[src/rtl/alu_microcode_sequencer.sv]
// alu_microcode_sequencer
// Control-side sequencer for the datapath ALU. Fetches 8-bit microinstructions
// from a 16-entry combinational ROM, drives ALU and register-load controls for
// one EXEC cycle per instruction, latches ALU flags and resolves branches.
module alu_microcode_sequencer #(
    parameter int PC_W = 4,
    parameter int IW   = 8
) (
    input  logic            clk,
    input  logic            rst_n,
    input  logic            run,
    input  logic [IW-1:0]   instr,
    input  logic            z_in,
    input  logic            c_in,
    input  logic            o_in,
    input  logic            n_in,
    output logic [PC_W-1:0] pc,
    output logic [1:0]      op_sel,
    output logic [3:0]      alu_opcode,
    output logic [3:0]      imm,
    output logic            a_we,
    output logic            a_src,
    output logic            b_we,
    output logic [3:0]      flags,
    output logic            busy,
    output logic            halted
);

    typedef enum logic [1:0] {
        S_IDLE,
        S_FETCH,
        S_EXEC,
        S_HALT
    } state_t;

    state_t          state;
    logic [IW-1:0]   ir;
    logic [3:0]      op;
    logic [3:0]      arg;
    logic            in_exec;
    logic            alu_issue;
    logic            take_branch;
    logic            is_halt;
    logic [PC_W-1:0] pc_next;

    assign op      = ir[IW-1 -: 4];
    assign arg     = ir[3:0];
    assign in_exec = (state == S_EXEC);

    // Decode the held instruction into this cycle's controls; everything is quiet outside EXEC
    always_comb begin
        op_sel      = 2'b00;
        alu_opcode  = 4'h0;
        imm         = 4'h0;
        a_we        = 1'b0;
        a_src       = 1'b0;
        b_we        = 1'b0;
        alu_issue   = 1'b0;
        take_branch = 1'b0;
        is_halt     = 1'b0;
        if (in_exec) begin
            case (op)
                4'h1: begin
                    op_sel     = 2'b01;
                    alu_opcode = arg;
                    a_we       = 1'b1;
                    alu_issue  = 1'b1;
                end
                4'h2: begin
                    op_sel    = 2'b10;
                    a_we      = 1'b1;
                    alu_issue = 1'b1;
                end
                4'h3: begin
                    op_sel    = 2'b11;
                    a_we      = 1'b1;
                    alu_issue = 1'b1;
                end
                4'h4: begin
                    b_we = 1'b1;
                    imm  = arg;
                end
                4'h5: begin
                    a_we  = 1'b1;
                    a_src = 1'b1;
                    imm   = arg;
                end
                4'h6: take_branch = 1'b1;
                4'h7: take_branch = flags[3];
                4'h8: take_branch = flags[2];
                4'h9: take_branch = flags[0];
                4'hA: take_branch = flags[1];
                4'hF: is_halt = 1'b1;
                default: ;
            endcase
        end
    end

    // Next program counter: hold on halt, jump on a taken branch, else step with silent wrap
    always_comb begin
        pc_next = pc + PC_W'(1);
        if (is_halt) begin
            pc_next = pc;
        end else if (take_branch) begin
            pc_next = PC_W'(arg);
        end
    end

    // Sequencer FSM: IDLE -> FETCH -> EXEC -> (FETCH | HALT) -> IDLE, with registered status
    always_ff @(posedge clk or negedge rst_n) begin
        if (!rst_n) begin
            state  <= S_IDLE;
            pc     <= '0;
            ir     <= '0;
            flags  <= 4'h0;
            busy   <= 1'b0;
            halted <= 1'b0;
        end else begin
            case (state)
                S_IDLE: begin
                    if (run) begin
                        state <= S_FETCH;
                        pc    <= '0;
                        busy  <= 1'b1;
                    end
                end
                S_FETCH: begin
                    ir    <= instr;
                    state <= S_EXEC;
                end
                S_EXEC: begin
                    pc <= pc_next;
                    if (alu_issue) begin
                        flags <= {z_in, c_in, o_in, n_in};
                    end
                    if (is_halt) begin
                        state  <= S_HALT;
                        busy   <= 1'b0;
                        halted <= 1'b1;
                    end else begin
                        state <= S_FETCH;
                    end
                end
                S_HALT: begin
                    if (!run) begin
                        state  <= S_IDLE;
                        halted <= 1'b0;
                    end
                end
                default: state <= S_IDLE;
            endcase
        end
    end

endmodule

[config.mk]
export PLATFORM = asap7
export DESIGN_NAME = alu_microcode_sequencer
export DESIGN_NICKNAME = d
export VERILOG_FILES = /design/src/rtl/alu_microcode_sequencer.sv
export SDC_FILE = /design/constraint.sdc
export NUM_CORES = 1
export LEC_CHECK = 0
export BUFFER_PORTS_ARGS = -buffer_cell BUFx2_ASAP7_75t_R
export CAP_MARGIN = 15
export CORE_UTILIZATION = 45
export CORNER = BC
export CTS_BUF_LIST = BUFx8_ASAP7_75t_R
export DETAILED_ROUTE_END_ITERATION = 6
export PLACE_DENSITY = 0.71
export SETUP_SLACK_MARGIN = 40.0
export SYNTH_ARGS = -nofsm -noshare
export SYNTH_HDL_FRONTEND = slang
export SYNTH_SLANG_ARGS = --single-unit
[constraint.sdc]
# times in ps, capacitances in fF
create_clock -name clk -period 220 [get_ports clk]
set_clock_uncertainty 15 [all_clocks]
set_input_delay 44 -clock clk [delete_from_list [all_inputs] [get_ports clk]]
set_output_delay 44 -clock clk [all_outputs]
set_load 1 [all_outputs]
# --- Word-level counts from Yosys, hierarchy flattened ---
# Cells that the tools add are included.
classes:
  n_eq_ne: 18
  reduce_logical: 11
  n_addsub: 1
  mux: 32
op_table:
  columns: ["op", "n"]
  rows:
  - ["two-way mux 4 bit", 7]
  - ["equality test 4 x 3 -> 1 bit (second input constant)", 4]
  - ["equality test 4 bit (second input constant)", 4]
  - ["two-way mux 1 bit", 15]
  - ["AND reduction 3 bit", 3]
  - ["equality test 4 x 2 -> 1 bit (second input constant)", 2]
  - ["two-way mux 2 bit", 4]
  - ["one-hot mux 2 bit (4 select lines)", 1]
  - ["one-hot mux 4 bit (2 select lines)", 1]
  - ["inequality test 2 bit (second input constant)", 3]
  - ["one-hot mux 2 bit (3 select lines)", 1]
  - ["one-hot mux 1 bit (5 select lines)", 1]
  - ["adder 4 x 1 -> 4 bit (second input constant)", 1]
  - ["equality test 2 bit (second input constant)", 2]
  - ["equality test 4 x 1 -> 1 bit (second input constant)", 1]
  - ["one-hot mux 1 bit (2 select lines)", 2]
  - ["AND reduction 2 bit", 2]
  - ["nonzero test 2 bit", 2]
  - ["OR reduction 4 bit", 1]
  - ["OR reduction 3 bit", 1]
  - ["equality test 2 x 1 -> 1 bit (second input constant)", 1]
  - ["logical NOT 2 bit", 1]
  - ["inequality test 2 x 1 -> 1 bit (second input constant)", 1]
  - ["OR reduction 2 bit", 1]
totals:
  wordCells: 68
  reg_bits: 20
  out_inout_bits: 23

# --- Depth between registers and ports, before layout ---
# Gate-level depths: netlist of run 1.
logic_depth:
  word_depth: 6
  ltp_mapped: 6
  mapped_depth_nobuf: 5

# --- Least setup slack after synthesis of run 1 ---
# No wires, ideal clock.
synth_timing:
  kind: "register to output"
  from: "reg state[0]"
  to: "out a_we"
  required_ps: 161.0
  arrival_time_ps: 144.3
  path_buffers: 1
  path_stages_with_launch: 6
  slack_ps: 16.7
  cell_sequence: "DFFASRHQNx1 -> INVx1 -> OR4x1 -> AO21x1 -> BUFx3 -> OAI21x1"
synth_via:
  elab_chain_cells: 2
synth_lines:
  columns: ["element", "line_no", "rtl"]
  rows:
  - ["start, declared", "36", "state_t state;"]
  - ["start signal, assigned", "112", "state <= S_IDLE;"]
  - ["start signal, assigned", "122", "state <= S_FETCH;"]
  - ["start signal, assigned", "129", "state <= S_EXEC;"]
  - ["equality test 2 bit", "48", "assign in_exec = (state == S_EXEC);"]
  - ["two-way mux 1 bit", "61", "if (in_exec) begin"]
  - ["end, declared", "21", "output logic a_we,"]
# Every way passes these cells.

# --- Worst setup path after layout of run 1 ---
layout_timing:
  from: "reg ir[7]"
  to: "out alu_opcode[0]"
layout_via:
  elab_chain_cells: 3
layout_lines:
  columns: ["element", "line_no", "rtl"]
  rows:
  - ["start, declared", "37", "logic [IW-1:0] ir;"]
  - ["start signal, assigned", "128", "ir <= instr;"]
  - ["equality test 4 x 1 -> 1 bit", "62", "case (op)"]
  - ["two-way mux 4 bit", "62", null]
  - ["two-way mux 4 bit", "61", null]
  - ["end, declared", "19", "output logic [3:0] alu_opcode,"]
# Every way passes these cells.

==> flow_summary.yaml, run 1 <==
cts:
  cts_root_buf: "BUFx8"
  cts.clk_slew.worst_paths_ps: 12
  clock_latency_ps: 34
  clockBufferDepth: 2
  cts.sinks: 20
  tritoncts: "built"
  h-tree-depth: 1
  cts_made_buffers: 3
  cts_hold_buf: 0
critical_path:
  arrival_ps: 182
  critPathRequiredTime_ps: 161
  cp_max_fo: 4
  critPathKind: "reg -> out"
  critPathLaunchType: "flop"
  critPathCaptureType: "output pin"
flow_run:
  max_cap_viol_count: 0
final_layout:
  fin_util: 0.6875
  stdcell_area_um2: 24.92
  stdcell_count: 247
  layout.nets: 219
  nFillCells: 202
  layout_commonest_cell: "BUFx3"
  antennaDiodeCount: 0
  syn_to_final_growth_pct: 45.70
  final_cell_mix: "BUFx3, BUFx2, DFFASRHQNx1, TIEHIx1, INVx1"
  layout-drive-gt1-share: 0.4680
grt:
  grt.m4_usage: 0.02848
  gr-total-overflow: 0
  busiest_layer: "M3"
  grt_pass1_wl_um: 650
  grt_use_m2: 0.1562
  grt_max_degree: 21
  m3_usage: 0.1573
  track_usage: 0.07615
  grt_pass1_vias: 1426
timing:
  rsz0062_at_grt: "true"
  fin_crit_ps: 240.5
  maxSlewViolCount: 0
  fin_crit_sh: 1.093
  fin_tns_setup_ps: -164.9
  relSlewSlack: 0.7969
  hold_violations: 0
  finalSetupViolations: 13
  max_slew.worst_pin.slew_ps: 64.99
  max_freq_ghz: 4.157
  holdWs_ps: 1.751
  fin_ws_ps: -20.55
worst_hold_path:
  min_path_type: "in -> async"
detailed_routing:
  vias: 1464
  wl_m2_um: 140
  wl_per_cell_um: 1.587
  drt.antenna.violating_nets: 0
  dr.pass1.iters: 2
  dr_wl_m4_um: 36
  routed_via_density: 5.927
  drc: 0
  dr.first_iter.drc_count: 28
  wl_m3_um: 197
  wl_um: 392
yosys:
  ys.warnings.count: 1
  ys_seq_area_frac: 0.4433
  netlist.area_leader.share: 0.4433
  netlist_instances: 128
  synth_fa_ha_area_frac: 0.007673
  synth_cell_types: 29
  synth_comb_area_leader: "simple AND/OR/NAND/NOR gates"
  avgSynthCellArea_um2: 0.1336
  synthSimpleGateAreaFrac: 0.2609
  synth_area_leader_cell: "DFFASRHQNx1"
  synth_xor_area_frac: 0.009378
  netlist_area_um2: 17.10
  synth-compound-area-share: 0.1858
  synth_area_leaders: "DFFASRHQNx1, NOR2x1, AND3x1, AO21x1, INVx1"
  ys_ff_latch: 20
power_and_ir_drop:
  p_leak_nw: 13.93
  peakVddDrop_v: 0.008153
  finalPower_uw: 890.2
  powerDensity_nw_per_um2: 35730
die:
  initial_core_util: 0.4718
  dieWidth_um: 8.164
  placeableCoreArea_um2: 36.25
  dieArea_um2: 66.65
  dieHeight_um: 8.164
  num_io_pins: 38
  rows: 22
placed_design:
  pre_cts_ws_ps: 12.35
  placed_cells: 231
  numPortBuffers: 37
  placed_area_um2: 22.48
  globalplace.congestion: 0.5364
  place_hpwl_um: 293.8
run_status:
  violations: "negative setup slack"
  status: "complete, but fails checks"
## layout make-up
type | count | area [um2] | area share
Clock buffer | 3 | 0.5249 | 0.02106
Inverter | 21 | 0.9769 | 0.03920
Clock inverter | 1 | 0.07290 | 0.002926
Multi-Input combinational cell | 80 | 8.471 | 0.3400
Sequential cell | 20 | 7.582 | 0.3043
Tie cell | 20 | 0.8748 | 0.03511
Tap cell | 44 | 1.283 | 0.05149
Timing Repair Buffer | 58 | 5.132 | 0.2060
## state kept, by name (all words and copies together) (netlist names)
name,cells
pc,4
halted,1
flags,4
busy,1
state,2
ir,8
## metal layers
metal / up-vias / part of all wire
M3: 95 / 0.50
M6: 0 / 0
M1: 556 / -
M7: - / 0
M5: 0 / 0.043
M2: 787 / 0.36
M4: 26 / 0.092
## synthesized netlist by cell type
| cell type | n |
|---|---|
| DFFASRHQNx1 | 20 |
| NAND2x1 | 6 |
| AND3x2 | 1 |
| OR3x1 | 3 |
| INVx1 | 20 |
| AND4x1 | 2 |
| AND3x1 | 11 |
| AO21x1 | 11 |
| OR3x2 | 1 |
| BUFx6f | 2 |
| OAI21x1 | 3 |
| NAND2x2 | 1 |
| OR2x2 | 1 |
| BUFx2 | 3 |
| AO32x1 | 1 |
| OA211x2 | 2 |
| AO221x2 | 1 |
| AOI221x1 | 1 |
| BUFx3 | 1 |
| INVx3 | 1 |
| AND2x2 | 4 |
| TIEHIx1 | 1 |
| AO221x1 | 3 |
| XNOR2x2 | 1 |
| OR4x1 | 2 |
| MAJx2 | 1 |
| OA21x2 | 7 |
| OR5x1 | 1 |
| NOR2x1 | 16 |
## worst max-delay path, cell delays in order (launching register included)
cell         delay, ps
DFFASRHQNx1         46
INVx2               11
OR4x1               32
OR3x2               34
NOR2x1              10
BUFx3               13
## final timing paths
check / slack [ps] / startpoint / cells after the start / end
max: -21 / ir[7]$_DFFE_PN0P_ / 5 / alu_opcode[0]
min: 2 / rst_n / 1 / flags[1]$_DFFE_PN0P_
max reg2reg: 14 / state[1]$_DFFE_PN0P_ / 6 / pc[1]$_DFFE_PN0P_
min reg2reg: 23 / halted$_DFFE_PN0P_ / 1 / halted$_DFFE_PN0P_
max in group asynchronous: 174 / rst_n / 1 / pc[3]$_DFFE_PN0P_
min in group clk: 9 / c_in / 2 / flags[2]$_DFFE_PN0P_
## cell families after synthesis
kind of cell / count (synthesis)
simple gates: 49
compound gates: 29
buf+inv: 27
flops: 20
xor+xnor: 1
fa+ha+maj: 1
other cells: 1
## report_power, final
| part | internal [mW] | switching [mW] | leakage (nW) | total, mW |
|---|---|---|---|---|
| clock network | 0.0642 | 0.0475 | 0.506 | 0.112 |
| logic | 0.245 | 0.238 | 11.1 | 0.484 |
| registers | 0.230 | 0.0642 | 2.36 | 0.295 |
| total | 0.540 | 0.350 | 13.9 | 0.890 |
## repair_timing
| item | in CTS | in global routing |
|---|---|---|
| resized for setup | 22 | 6 |
| setup endpoints to repair | 21 | 22 |
| pin swaps | 9 | 4 |
| setup buffers | 9 | 3 |
Note: power is estimated with default switching activity, not from simulation.
==> run 2: changes to the inputs <==
CORE_UTILIZATION = 23   (was 45)
PLACE_DENSITY = default   (was 0.71)
==> flow_summary.yaml, run 2 (same netlist as run 1, synthesis figures left out) <==
critical_path:
  reg2regPathDepth: 7
  critPathKind: "reg -> out"
  cp_max_fo: 4
  critPathRequiredTime_ps: 161
  critPathLaunchType: "flop"
  arrival_ps: 176
  critPathCaptureType: "output pin"
grt:
  grt_max_degree: 21
  gr-total-overflow: 0
  track_usage: 0.04397
  grt_pass1_vias: 1316
  grt_pass1_wl_um: 623
final_layout:
  largest-register: "ir"
  largest_reg_flops: 8
  layout-drive-gt1-share: 0.4554
  antennaDiodeCount: 0
  syn_to_final_growth_pct: 47.49
  stdcell_area_um2: 25.22
  fin_util: 0.3510
  layout_commonest_cell: "BUFx3"
  layout.nets: 218
  reg_top3: "ir (8), flags (4), pc (4)"
  stdcell_count: 264
  final_cell_mix: "BUFx3, BUFx2, DFFASRHQNx1, TIEHIx1, INVx1"
cts:
  clock_latency_ps: 34
  cts_made_buffers: 3
  tritoncts: "built"
  cts_root_buf: "BUFx8"
  cts.clk_slew.worst_paths_ps: 12
  clockBufferDepth: 2
  h-tree-depth: 1
  cts_hold_buf: 0
  cts.sinks: 20
timing:
  fin_crit_ps: 234.8
  maxSlewViolCount: 0
  finalSetupViolations: 11
  rsz0062_at_grt: "true"
  max_slew.worst_pin.slew_ps: 68.10
  max_freq_ghz: 4.259
  relSlewSlack: 0.7872
  holdWs_ps: 2.415
  fin_crit_sh: 1.067
  hold_violations: 0
  fin_ws_ps: -14.80
die:
  rows: 31
  num_io_pins: 38
  placeableCoreArea_um2: 71.86
  initial_core_util: 0.2380
  dieHeight_um: 10.62
  dieArea_um2: 112.8
  dieWidth_um: 10.62
placed_design:
  placed_area_um2: 23.01
  place_hpwl_um: 313.1
  globalplace.congestion: 0.5581
  placed_cells: 249
  numPortBuffers: 37
power_and_ir_drop:
  p_leak_nw: 13.72
  peakVddDrop_v: 0.006231
  powerDensity_nw_per_um2: 35070
flow_run:
  max_cap_viol_count: 0
detailed_routing:
  dr.first_iter.drc_count: 35
  dr.pass1.iters: 2
  wl_per_cell_um: 1.477
  vias: 1390
  wl_um: 390
  drc: 0
  drt.antenna.violating_nets: 0
  routed_via_density: 5.265
run_status:
  status: "complete, but fails checks"
  violations: "negative setup slack"
worst_hold_path:
  min_path_type: "in -> async"
## run 2: final cells by class
class	instances	area (um2)
sequential	20	7.582
multi-input combinational	80	8.354
inverter	21	0.9769
tap	62	1.808
fill	362	46.64
tie	20	0.8748
timing repair buffer	57	4.928
clock buffer	4	0.6998
## run 2: final timing paths
path	from	end	slack [ps]
min in group clk	n_in	flags[0]$_DFFE_PN0P_	8
max in group asynchronous	rst_n	ir[0]$_DFFE_PN0P_	172
hold reg to reg	halted$_DFFE_PN0P_	halted$_DFFE_PN0P_	24
setup / recovery	state[0]$_DFFE_PN0P_	alu_opcode[0]	-15
hold / removal	rst_n	flags[2]$_DFFE_PN0P_	2
setup reg to reg	ir[5]$_DFFE_PN0P_	pc[1]$_DFFE_PN0P_	13
## run 2: critical path, stage by stage, from the launching register on
cell and delay (ps):
DFFASRHQNx1 46, INVx2 9, OR4x1 32, OR3x2 32, NOR2x1 9, BUFx3 13
## run 2: repair_timing
action	4_1_cts	5_1_grt
gates cloned	0	0
pin swaps	10	5
setup buffers	7	4
gates resized for setup	22	1
setup endpoints to repair	21	25
## run 2: metrics by stage
stage | power, mW | worst slack [ps] | setup TNS (ps)
final | 0.8846 | -14.80 | -127.7
after global routing | 0.9183 | -20.35 | -176.2
after CTS | 0.8721 | -15.32 | -112.7
after detailed placement | 0.6975 | 14.11 | 0
after global placement | 0.6941 | 15.65 | 0
after floorplan | 0.6100 | 20.25 | 0
## run 2: report_power, final
| group | switching [mW] | internal (mW) |
|---|---|---|
| Clock | 0.0444 | 0.0821 |
| Combinational | 0.228 | 0.238 |
| Sequential | 0.0623 | 0.230 |
## run 2: layer usage
layer  wire length (um)  part of all wire  track usage
M2                  144              0.37      0.09627
M3                  181              0.46      0.08175
M4                   48              0.12      0.02213
M5                   16             0.041      0.01548
M6                    0                 0            0
M7                    0                 0            0
==> run 3: changes to the inputs <==
CTS_BUF_LIST = BUFx4_ASAP7_75t_R   (was BUFx8_ASAP7_75t_R)
PLACE_DENSITY = 0.41   (was default)
==> flow_summary.yaml, run 3 (same netlist as run 1, synthesis figures left out) <==
run_status:
  status: "complete, but fails checks"
  violations: "negative setup slack"
die:
  dieWidth_um: 10.62
  num_io_pins: 38
  dieArea_um2: 112.8
  initial_core_util: 0.2380
  rows: 31
  dieHeight_um: 10.62
  placeableCoreArea_um2: 71.86
grt:
  grt_use_m2: 0.09928
  grt_pass1_vias: 1406
  m3_usage: 0.08733
  grt_pass1_wl_um: 657
  track_usage: 0.04538
  gr-total-overflow: 0
  grt_max_degree: 21
  grt.m4_usage: 0.01597
  busiest_layer: "M2"
power_and_ir_drop:
  peakVddDrop_v: 0.004481
  finalPower_uw: 815.4
  powerDensity_nw_per_um2: 33110
  power_frac_comb: 0.540
  swShare: 0.4055
  power_switching_uw: 330.7
  p_int_uw: 484.7
  clkPwrFrac: 0.099
  seqPwrFrac: 0.361
  p_leak_nw: 13.15
cts:
  cts_made_buffers: 3
  clockBufferDepth: 2
  cts.clk_slew.worst_paths_ps: 18
  tritoncts: "built"
  clock_latency_ps: 39
  h-tree-depth: 1
  cts.sinks: 20
  cts_root_buf: "BUFx4"
timing:
  fin_tns_setup_ps: -226.4
  max_freq_ghz: 4.097
  fin_ws_ps: -24.06
  fin_crit_sh: 1.109
  fin_crit_ps: 244.1
  finalSetupViolations: 13
  hold_violations: 0
  maxSlewViolCount: 0
  rsz0062_at_grt: "true"
  relSlewSlack: 0.7895
  max_slew.worst_pin.slew_ps: 67.35
detailed_routing:
  vias: 1361
  wl_um: 402
  dr.pass1.iters: 3
  drt.antenna.violating_nets: 0
  drc: 0
  routed_via_density: 5.195
  wl_per_cell_um: 1.534
  dr.first_iter.drc_count: 41
final_layout:
  nFillCells: 388
  layout-drive-gt1-share: 0.4500
  layout.nets: 216
  antennaDiodeCount: 0
  syn_to_final_growth_pct: 43.99
  final_cell_mix: "BUFx2, BUFx3, DFFASRHQNx1, TIEHIx1, INVx1"
  largest_reg_flops: 8
  largest-register: "ir"
  reg_top3: "ir (8), flags (4), pc (4)"
critical_path:
  critPathLaunchType: "flop"
  cp_cell_sequence: "INVx2 -> OR4x1 -> OR3x2 -> NOR2x1 -> BUFx3"
  slowest_stage: "DFFASRHQNx1"
  critPathKind: "reg -> out"
  worstReg2RegEnd: "pc[1]$_DFFE_PN0P_"
  cp_max_fo: 4
  critPathRequiredTime_ps: 161
  crit_family: "simple AND/OR/NAND/NOR gates"
  reg2regPathDepth: 7
  rrSetupSlack_ps: 13
  slowest_delay_ps: 47
  critPathCaptureType: "output pin"
  worstPathBufferInverterCount: 2
  r2r_start: "ir[6]$_DFFE_PN0P_"
  arrival_ps: 185
worst_hold_path:
  worstHoldStart: "z_in"
  hold_depth: 2
  whs_endpoint: "flags[3]$_DFFE_PN0P_"
  min_path_type: "in -> reg"
placed_design:
  place_hpwl_um: 323.4
  globalplace.congestion: 0.5235
  numPortBuffers: 37
flow_run:
  max_cap_viol_count: 0
[run 3: cell type report]
cell class              instances  area [um2]  share of cell area
clock buffers                   3      0.3062             0.01243
clock inverters                 1     0.05832            0.002368
inverters                      21      0.9914             0.04026
multi-input cells              80       8.296              0.3369
flip-flops and latches         20       7.582              0.3079
well taps                      62       1.808             0.07342
tie cells                      20      0.8748             0.03552
repair buffers                 55       4.709              0.1912
[run 3: power groups by stage]
stage | sequential (mW) | clock [mW] | combinational (mW)
global route | 0.300 | 0.0863 | 0.465
floorplan | 0.300 | 0 | 0.310
finish | 0.294 | 0.0804 | 0.441
global placement | 0.307 | 0 | 0.395
detailed placement | 0.308 | 0 | 0.395
CTS | 0.297 | 0.0831 | 0.431
[run 3: worst register-to-register path, stage by stage, from the launching register on]
cell and delay [ps]:
DFFASRHQNx1 44, BUFx3 17, BUFx4f 14, OR4x1 30, OR3x2 30, NAND2x2 12, AO21x1 13, AO221x2 21
[run 3: worst max-delay path by stage]
stage	from	to	slack [ps]	depth (start not counted)
after floorplan	state[0]$_DFFE_PN0P_	a_we	20	5
after global placement	ir[7]$_DFFE_PN0P_	alu_opcode[3]	15	5
after detailed placement	ir[7]$_DFFE_PN0P_	alu_opcode[3]	14	5
after CTS	state[0]$_DFFE_PN0P_	alu_opcode[3]	-25	5
after global routing	state[0]$_DFFE_PN0P_	alu_opcode[1]	-30	5
final	state[0]$_DFFE_PN0P_	alu_opcode[1]	-24	5
[run 3: metal layers]
layer,up-vias,share of wire,routed length (um)
M1,550,-,-
M2,721,0.42,168
M3,63,0.46,184
M4,27,0.067,27
M5,0,0.055,22
M6,0,0,0
M7,-,0,0
[run 3: what timing repair did]
item	CTS	global route
pin swaps	4	4
hold buffers	1	0
endpoints found under the hold margin	20	0
gates resized for setup	17	3
setup buffers	4	3
setup endpoints to repair	23	23
[run 3: stage by stage]
stage	util	hold WS, ps	cell area, um2	setup WS, ps	instances
finish	0.3427	2.260	24.63	-24.06	262
global route	0.3427	1.098	24.63	-29.69	262
CTS	0.3376	1.663	24.26	-24.58	259
detailed placement	0.3222	24.54	23.15	14.02	250
global placement	0.3222	23.51	23.15	15.17	250
floorplan	-	12.10	18.44	20.25	147
